$ cat config.mk
export PLATFORM = ihp-sg13g2
export DESIGN_NAME = id_decode_unit
export DESIGN_NICKNAME = d
export VERILOG_FILES = /design/src/rtl/mips_pkg.sv /design/src/rtl/id_decoder.sv /design/src/rtl/id_decode_unit.sv
export SDC_FILE = /design/constraint.sdc
export NUM_CORES = 2
export LEC_CHECK = 0
export ABC_CLOCK_PERIOD_IN_PS = 4200
export BUFFER_PORTS_ARGS = -buffer_cell sg13g2_buf_4
export CORE_MARGIN = 30
export CORE_UTILIZATION = 40
export CTS_CLUSTER_SIZE = 8
export DETAILED_ROUTE_END_ITERATION = 12
export GPL_ROUTABILITY_DRIVEN = 1
export PLACE_DENSITY = 0.65
export SLEW_MARGIN = 0
export SYNTH_ARGS = -nofsm -noshare
export SYNTH_HDL_FRONTEND = slang
export SYNTH_HIERARCHICAL = 1
export SYNTH_SLANG_ARGS = --single-unit
$ cat constraint.sdc
create_clock -name CLK -period 4.2 [get_ports CLK]
set_input_delay 0.21 -clock CLK [delete_from_list [all_inputs] [get_ports CLK]]
set_output_delay 0.21 -clock CLK [all_outputs]
set_load 0.01 [all_outputs]
$ cat src/rtl/mips_pkg.sv
// Shared MIPS-I decode constants: opcodes, R-type functs, REGIMM rt codes,
// the control-flag bundle and the ALUControl selection helper.
package mips_pkg;

  // Primary opcodes (Instr[31:26])
  localparam logic [5:0] OP_RTYPE  = 6'h00;
  localparam logic [5:0] OP_REGIMM = 6'h01;
  localparam logic [5:0] OP_J      = 6'h02;
  localparam logic [5:0] OP_JAL    = 6'h03;
  localparam logic [5:0] OP_BEQ    = 6'h04;
  localparam logic [5:0] OP_BNE    = 6'h05;
  localparam logic [5:0] OP_BLEZ   = 6'h06;
  localparam logic [5:0] OP_BGTZ   = 6'h07;
  localparam logic [5:0] OP_ADDI   = 6'h08;
  localparam logic [5:0] OP_ADDIU  = 6'h09;
  localparam logic [5:0] OP_SLTI   = 6'h0A;
  localparam logic [5:0] OP_SLTIU  = 6'h0B;
  localparam logic [5:0] OP_ANDI   = 6'h0C;
  localparam logic [5:0] OP_ORI    = 6'h0D;
  localparam logic [5:0] OP_XORI   = 6'h0E;
  localparam logic [5:0] OP_LUI    = 6'h0F;
  localparam logic [5:0] OP_LB     = 6'h20;
  localparam logic [5:0] OP_LH     = 6'h21;
  localparam logic [5:0] OP_LWL    = 6'h22;
  localparam logic [5:0] OP_LW     = 6'h23;
  localparam logic [5:0] OP_LBU    = 6'h24;
  localparam logic [5:0] OP_LHU    = 6'h25;
  localparam logic [5:0] OP_LWR    = 6'h26;
  localparam logic [5:0] OP_SB     = 6'h28;
  localparam logic [5:0] OP_SH     = 6'h29;
  localparam logic [5:0] OP_SWL    = 6'h2A;
  localparam logic [5:0] OP_SW     = 6'h2B;
  localparam logic [5:0] OP_SWR    = 6'h2E;
  localparam logic [5:0] OP_LL     = 6'h30;
  localparam logic [5:0] OP_SC     = 6'h38;

  // R-type function codes (Instr[5:0]) that change the default R-type controls
  localparam logic [5:0] FN_JR      = 6'h08;
  localparam logic [5:0] FN_JALR    = 6'h09;
  localparam logic [5:0] FN_SYSCALL = 6'h0C;

  // REGIMM rt field selections (Instr[20:16])
  localparam logic [4:0] RT_BLTZ   = 5'h00;
  localparam logic [4:0] RT_BGEZ   = 5'h01;
  localparam logic [4:0] RT_BLTZAL = 5'h10;
  localparam logic [4:0] RT_BGEZAL = 5'h11;

  // Control flags produced by the decoder; all-zero is a NOP.
  typedef struct packed {
    logic link;
    logic reg_dest;
    logic jump;
    logic branch;
    logic mem_read;
    logic mem_write;
    logic alu_src;
    logic reg_write;
    logic jump_register;
    logic sign_or_zero;
    logic syscall;
  } ctrl_t;

  // The ALU is steered by the funct field for R-type and by the opcode otherwise.
  function automatic logic [5:0] alu_code(input logic [5:0] opcode, input logic [5:0] funct);
    return (opcode == OP_RTYPE) ? funct : opcode;
  endfunction

endpackage

$ cat src/rtl/id_decoder.sv
// Pure-combinational MIPS-I control decoder. Unknown encodings leave every
// flag at 0 so they behave as a NOP downstream.
module id_decoder
  import mips_pkg::*;
(
  input  logic [5:0] opcode,
  input  logic [4:0] rt,
  input  logic [5:0] funct,
  output ctrl_t      ctrl,
  output logic [5:0] alu_control
);

  // Flag decode: defaults first, then the per-opcode overrides.
  always_comb begin
    ctrl        = '0;
    alu_control = alu_code(opcode, funct);
    case (opcode)
      OP_RTYPE: begin
        ctrl.reg_dest  = 1'b1;
        ctrl.reg_write = 1'b1;
        case (funct)
          FN_JR: begin
            ctrl.jump          = 1'b1;
            ctrl.jump_register = 1'b1;
            ctrl.reg_write     = 1'b0;
          end
          FN_JALR: begin
            ctrl.jump          = 1'b1;
            ctrl.jump_register = 1'b1;
            ctrl.link          = 1'b1;
          end
          FN_SYSCALL: begin
            ctrl.syscall   = 1'b1;
            ctrl.reg_write = 1'b0;
          end
          default: ;
        endcase
      end
      OP_J: begin
        ctrl.jump = 1'b1;
      end
      OP_JAL: begin
        ctrl.jump      = 1'b1;
        ctrl.link      = 1'b1;
        ctrl.reg_write = 1'b1;
      end
      OP_BEQ, OP_BNE, OP_BLEZ, OP_BGTZ: begin
        ctrl.branch       = 1'b1;
        ctrl.sign_or_zero = 1'b1;
      end
      OP_REGIMM: begin
        case (rt)
          RT_BLTZ, RT_BGEZ: begin
            ctrl.branch       = 1'b1;
            ctrl.sign_or_zero = 1'b1;
          end
          RT_BLTZAL, RT_BGEZAL: begin
            ctrl.branch       = 1'b1;
            ctrl.sign_or_zero = 1'b1;
            ctrl.link         = 1'b1;
            ctrl.reg_write    = 1'b1;
          end
          default: ;
        endcase
      end
      OP_ADDI, OP_ADDIU, OP_SLTI, OP_SLTIU: begin
        ctrl.alu_src      = 1'b1;
        ctrl.reg_write    = 1'b1;
        ctrl.sign_or_zero = 1'b1;
      end
      OP_ANDI, OP_ORI, OP_XORI, OP_LUI: begin
        ctrl.alu_src   = 1'b1;
        ctrl.reg_write = 1'b1;
      end
      OP_LB, OP_LH, OP_LWL, OP_LW, OP_LBU, OP_LHU, OP_LWR, OP_LL: begin
        ctrl.mem_read     = 1'b1;
        ctrl.alu_src      = 1'b1;
        ctrl.reg_write    = 1'b1;
        ctrl.sign_or_zero = 1'b1;
      end
      OP_SB, OP_SH, OP_SWL, OP_SW, OP_SWR: begin
        ctrl.mem_write    = 1'b1;
        ctrl.alu_src      = 1'b1;
        ctrl.sign_or_zero = 1'b1;
      end
      OP_SC: begin
        ctrl.mem_write    = 1'b1;
        ctrl.alu_src      = 1'b1;
        ctrl.sign_or_zero = 1'b1;
        ctrl.reg_write    = 1'b1;
      end
      default: ;
    endcase
  end

endmodule

$ cat src/rtl/id_decode_unit.sv
// ID-stage decode core: control decoder, 32x32 register file with three
// combinational read ports, and the branch/jump target calculator.
// Reads do not bypass a same-cycle write; the ID stage owns forwarding.
module id_decode_unit
  import mips_pkg::*;
#(
  parameter TAG = "1"
) (
  input  logic        CLK,
  input  logic        RESET,
  input  logic [31:0] Instr,
  input  logic [31:0] Instr_PC_Plus4,
  input  logic [31:0] RegValue,
  input  logic [4:0]  RegC,
  input  logic [4:0]  WriteReg,
  input  logic [31:0] WriteData,
  input  logic        Write,
  output logic [31:0] DataA,
  output logic [31:0] DataB,
  output logic [31:0] DataC,
  output logic [31:0] NextAddr,
  output logic        Link,
  output logic        RegDest,
  output logic        Jump,
  output logic        Branch,
  output logic        MemRead,
  output logic        MemWrite,
  output logic        ALUSrc,
  output logic        RegWrite,
  output logic        JumpRegister,
  output logic        SignOrZero,
  output logic        Syscall,
  output logic [5:0]  ALUControl
);

  // TAG is a debug label only; an empty tag simply yields an empty scope.
  if ($bits(TAG) == 0) begin : g_untagged
  end

  logic [4:0]  rs;
  logic [4:0]  rt;
  logic [31:0] branch_offset;
  logic [31:0] regs [32];
  ctrl_t       ctrl;

  assign rs = Instr[25:21];
  assign rt = Instr[20:16];

  id_decoder u_decoder (
    .opcode      (Instr[31:26]),
    .rt          (rt),
    .funct       (Instr[5:0]),
    .ctrl        (ctrl),
    .alu_control (ALUControl)
  );

  assign Link         = ctrl.link;
  assign RegDest      = ctrl.reg_dest;
  assign Jump         = ctrl.jump;
  assign Branch       = ctrl.branch;
  assign MemRead      = ctrl.mem_read;
  assign MemWrite     = ctrl.mem_write;
  assign ALUSrc       = ctrl.alu_src;
  assign RegWrite     = ctrl.reg_write;
  assign JumpRegister = ctrl.jump_register;
  assign SignOrZero   = ctrl.sign_or_zero;
  assign Syscall      = ctrl.syscall;

  // Register file write port: async clear, r0 is never written.
  always_ff @(posedge CLK or negedge RESET) begin
    if (!RESET) begin
      for (int i = 0; i < 32; i++) begin
        regs[i] <= '0;
      end
    end else if (Write && (WriteReg != 5'd0)) begin
      regs[WriteReg] <= WriteData;
    end
  end

  // Read ports: r0 forced to zero, no write-through.
  always_comb begin
    DataA = (rs   == 5'd0) ? 32'd0 : regs[rs];
    DataB = (rt   == 5'd0) ? 32'd0 : regs[rt];
    DataC = (RegC == 5'd0) ? 32'd0 : regs[RegC];
  end

  // Word-aligned, sign-extended branch displacement.
  assign branch_offset = {{14{Instr[15]}}, Instr[15:0], 2'b00};

  // Target select: register jump, then region jump, else PC-relative branch.
  always_comb begin
    NextAddr = Instr_PC_Plus4 + branch_offset;
    if (ctrl.jump_register) begin
      NextAddr = RegValue;
    end else if (ctrl.jump) begin
      NextAddr = {Instr_PC_Plus4[31:28], Instr[25:0], 2'b00};
    end
  end

endmodule

### Yosys cells after proc, flatten, opt, wreduce, memory -nomap -nowiden

Index checks and enable logic that the tools add are counted.

* bitwise gates (word level): 4
* muxes and demuxes: 35
* add/sub/neg operators: 1
* equal/unequal tests: 35
* magnitude comparators: 5
* reductions and logical operators: 18

Operators with widths (number)
* $bwmux W1024: 1
* $bmux W32 S5: 3
* $mux W32: 12
* $demux W32 S5: 1
* $eq A6 B6 Y1 const B: 14
* $eq A6 B4 Y1 const B: 11
* $reduce_or A22 Y1: 2
* $add A32 B32 Y32: 1
* $eq A6 B3 Y1 const B: 4
* $ge A6 B6 Y1 const B: 4
* $not A5 Y6: 4
* $reduce_or A18 Y1: 1
* $logic_not A5 Y1: 3
* $eq A6 B2 Y1 const B: 2
* $mux W1: 12
* $eq A5 B5 Y1 const B: 2
* $reduce_or A2 Y1: 4
* $reduce_or A4 Y1: 2
* $reduce_or A8 Y1: 1
* $eq A6 B1 Y1 const B: 1
* $logic_not A6 Y1: 1
* $lt A6 B1 Y1 const B: 1
* $mux W6: 1
* $pmux W1 S2: 3
* 5 further kinds: 7

* register bits after elaboration: 1024
* output and inout bits: 145
* word-level logic and storage cells: 130
* input bits: 141

### Depth between registers and ports, before layout

* depth in word-level cells: 6
* depth in mapped cells: 14
* mapped depth without buffers: 10

### Hierarchy

The synthesis kept the hierarchy.

Modules (own cells, without submodules)
* id_decode_unit: area an instance 113876.7 um^2, cells each 4580, times used 1, sequential area each 48596.9 um^2
* id_decoder: area an instance 518.9 um^2, cells each 53, times used 1, sequential area each 0.0 um^2

### Worst setup path after synthesis

Ideal clock, no wire load.

* path kind: in2out
* start: in Instr[0]
* end: out NextAddr[21]
* arrival time: 1.612 ns
* cell stages on the path: 13
* slack: 2.378 ns
* path buffers: 3
* required time: 3.990 ns
* cell sequence: buf_8 > a21o_1 > a221oi_1 > o21ai_1 > a221oi_1 > o21ai_1 > buf_4 > a21o_1 > buf_2 > mux2_1 > xnor2_1 > nand2_1 > a22oi_1

* cells in the longest elaborated chain, start to end: 6
* elaborated cells between the ends (all ways): 9
* those cells by class: 1 x add/sub; 2 x eq/ne; 5 x mux; 1 x reduce/logical

RTL lines
* start: declaration: RTL line id_decode_unit.sv:11 `input logic [31:0] Instr,`
* branches (longest 5 deep; another with $add A32 B32 Y32)
* $mux W32 *: RTL line id_decode_unit.sv:93 `if (ctrl.jump_register) begin`
* end: declaration: RTL line id_decode_unit.sv:21 `output logic [31:0] NextAddr,`

Mark *: on every way between the ends.

### Worst setup path after layout

* start: in Instr[23]
* end: out DataA[21]

* cells in the longest elaborated chain, start to end: 5
* elaborated cells between the ends (all ways): 6
* those cells by class: 4 x mux; 1 x bitwise; 1 x reduce/logical

RTL lines
* $not A5 Y6 (implied by the code): RTL line id_decode_unit.sv:82 `DataA = (rs == 5'd0) ? 32'd0 : regs[rs];`
* $bmux W32 S5: RTL line id_decode_unit.sv:82
* $mux W32 (implied by the code) (2 in a row): RTL line id_decode_unit.sv:82
* $mux W32 *: RTL line id_decode_unit.sv:82
* end: declaration: RTL line id_decode_unit.sv:18 `output logic [31:0] DataA,`

Mark *: on every way between the ends. The rest lies on a longest branch, timed or not. The select of a mux whose other input is x is not followed.

==> results.md <==
* PwrDens at 241 mW/mm2
* Yosys warns at 4
* Synth area leaders: dfrbpq_1 42%, mux4_1 26%, mux2_1 20%, buf_1 3.6%, o21ai_1 1.1%
* Seq pwr share at 53.2%
* Cell internal pwr at 24,600 uW
* GRT Metal3 Usage at 18.1%
* Worst vdd ir at 5.29 mV
* Clk pwr share at 29.9%
* Global routing usage on Metal4 at 0.210%
* CTS Sinks at 992
* Vias at 44.4k
* Worst setup SP type: input port
* RSZ-0062 raised after global routing: false
* WP data arrival at 2710 ps
* Sw Ratio at 20.6%
* Worst Clk Skew at 0 ps
* Clock Pin Slew Worst Setup and Hold Paths at 20 ps
* WL per Instance at 55.5 um
* Die area at 0.354 mm2
* Mean number of vias per cell at 8.26
* Largest Register: regs
* CP cell instances: buf_4 -> buf_1 -> buf_1 -> buf_1 -> buf_1 -> buf_1 -> mux4_1 -> mux4_1 -> mux2_1 -> buf_4
* Post-synth top cells: 1,233 x mux2_1, 992 x dfrbpq_1, 767 x mux4_1
* Share of layout cells above drive strength 1 at 10.3%
* Core Area at 0.285 mm2
* Switching pwr at 6380 uW
* Final Max Tran Viols at 0
* Drt first pass iters at 5
* Final setup violation count at 0
* Mapped cell area at 0.114 mm2
* Antenna-violating nets left at 0
* Clock tree root buffer cell: buf_16
* Largest area contributor in the netlist: dfrbpq_1
* Initial Util at 40.2%
* Max FFs per register at 992
* Top Usage Layer GRT: Metal2
* P_leak at 10.8 uW
* Max-cap viol count at 0
* Relative slew slack at 41.3%
* Period utilisation layout at 69.6%
* Initial antenna violation count at 4
* GP Congestion at 0.569
* Clock tree buffer depth at 4
* IO Port Bufs at 285
* Crit path largest cell delay at 410 ps
* Fin util at 45.3%
* GRT Metal2 Usage at 24.3%
* Die width at 595 um
* Vias in the first global route at 46.1k
* Status: complete, but fails checks
* Num CTS Buffers at 173
* Predominant post-synthesis flop cell: dfrbpq_1
* Syn nets at 4,774
* Routed WL at 298,000 um
* Largest net degree at the start of global routing at 17
* Mapped Cells at 4,633
* First-pass GRT wire length at 420,000 um
* Initial DRC count at 2,980
* Die Height at 595 um
* Slew @ Worst Pin at 1470 ps
* Post-place setup slack at 1270 ps
* CP max FO at 8
* Post-synth top area share at 42.5%
* Cells after DPL at 5,164
* Cell repeated most along the worst path: buf_1
* Synth Area per Inst at 24.7 um2
* Register area share after synthesis at 42.5%
* Syn-to-layout area delta at 12.6%
* Post-DP HPWL at 225,000 um
* Required @ worst endpoint at 3990 ps
* Setup ws final at 1280 ps
* Synth Register Bits at 992
* Final Power at 31,000 uW
* Worst-Skew Late Latency at 410 ps
* Count leader, synth: mux2_1
* Ant diodes at 0
* TritonCTS clock tree: built
* Total GRT Usage at 10.5%
* Critical path type: in2out
* Comb power frac at 17.0%
* Top flop regs: regs x992
* GRT overflow at 0
* Worst path buffer plus inverter count at 7
* CP Capture Type: primary output
* Crit-path slowest cell: buf_1
* Synth unique cells at 38
* Tap cells at 0
* Layout net count at 5,509
* Final Hold Viols at 0
* IO Count at 286
* H-tree depth at 5
* Cell Rows at 141
* CTS resizes at 0
* Worst hold path class: in2async
* Highest Clock Rate at 0.342 GHz
* Final period demand of the worst path at 2920 ps
* Setup TNS at 0 ps
* Max-fanout violation count at 1
* Failing checks: fanout limit
* Top Family by Delay on Critical Path: buffers and inverters
* Residual DRC count at 0
* Non-Filler Instances at 5,370
## final timing paths
| path | cells past startpoint | slack (ps) | endpoint | startpoint |
|---|---|---|---|---|
| worst max-delay path | 10 | 1280 | DataA[21] | Instr[23] |
| worst min-delay path | 2 | 170 | regs[647] | RESET |
| worst max register to register | 1 | 3720 | regs[968] | regs[968] |
| worst min register to register | 1 | 340 | regs[234] | regs[234] |
| max in group asynchronous | 7 | 2790 | regs[638] | RESET |
| min in group CLK | 3 | 180 | regs[436] | WriteData[20] |
## cells in the final DEF (no fill, tap or decap), types with 4 or more instances in the layout
master / netlist / final
buf_16: 1 / 177
and3_1: 5 / 5
dlygate4sd3_1: 0 / 29
nand3b_1: 4 / 4
nor4_1: 13 / 13
or2_1: 13 / 13
or4_1: 9 / 9
nand4_1: 4 / 4
a22oi_1: 108 / 108
xor2_1: 17 / 17
nand3_1: 29 / 29
xnor2_1: 26 / 26
a221oi_1: 60 / 60
nor2_1: 91 / 91
and2_1: 18 / 18
buf_4: 7 / 293
buf_2: 38 / 68
buf_1: 569 / 785
nor2b_1: 59 / 59
a21oi_1: 109 / 109
mux4_1: 767 / 767
inv_1: 91 / 91
o21ai_1: 138 / 138
dfrbpq_1: 992 / 992
a21o_1: 15 / 15
nor2_2: 4 / 4
nand2b_1: 28 / 28
mux2_1: 1233 / 1233
nand2_1: 137 / 137
nor3_1: 33 / 33
## final cells by class
cell class / instances / area, um2
multi-input cells: 2933 / 60600
fillers: 15500 / 156000
repair buffers: 1177 / 11100
flip-flops and latches: 992 / 48600
clock buffers: 177 / 8030
inverters: 91 / 495
## cell families after synthesis
| kind of cell | count (synthesis) | synth area share (%) |
|---|---|---|
| AOI/OAI and AO/OA | 432 | 3.94 |
| DFF | 992 | 42.5 |
| xor gates and xnor gates | 43 | 0.546 |
| and+or+nand+nor | 458 | 3.42 |
| muxes | 2000 | 45.1 |
| buffers and inverters | 708 | 4.51 |
## power groups by stage
| stage | Sequential (uW) | Clock (uW) | Combinational [uW] |
|---|---|---|---|
| after floorplan | 16000 | 0 | 3850 |
| after global placement | 16500 | 0 | 5170 |
| after detailed placement | 16500 | 0 | 5210 |
| after CTS | 16400 | 9210 | 5270 |
| after global routing | 16600 | 9580 | 5610 |
| final | 16500 | 9260 | 5260 |
## per-stage QoR
stage               cell area (um2)  hold WS (ps)
detailed placement           120000           335
CTS                          129000          69.4
global placement             120000           330
finish                       129000           168
floorplan                    114000           307
global route                 129000          64.5
## per-layer routing
metal / vias to the layer above / part of all wire [%] / wire length (um)
Metal5: - / 0.17 / 493
Metal2: 22100 / 49 / 147000
Metal1: 21000 / - / -
Metal3: 1237 / 48 / 142000
Metal4: 33 / 3.1 / 9220
## repair_timing
item,in CTS,in global routing
setup buffers,0,0
hold buffers,29,0
hold endpoints to repair,119,0
(Power assumes the default switching activity.)
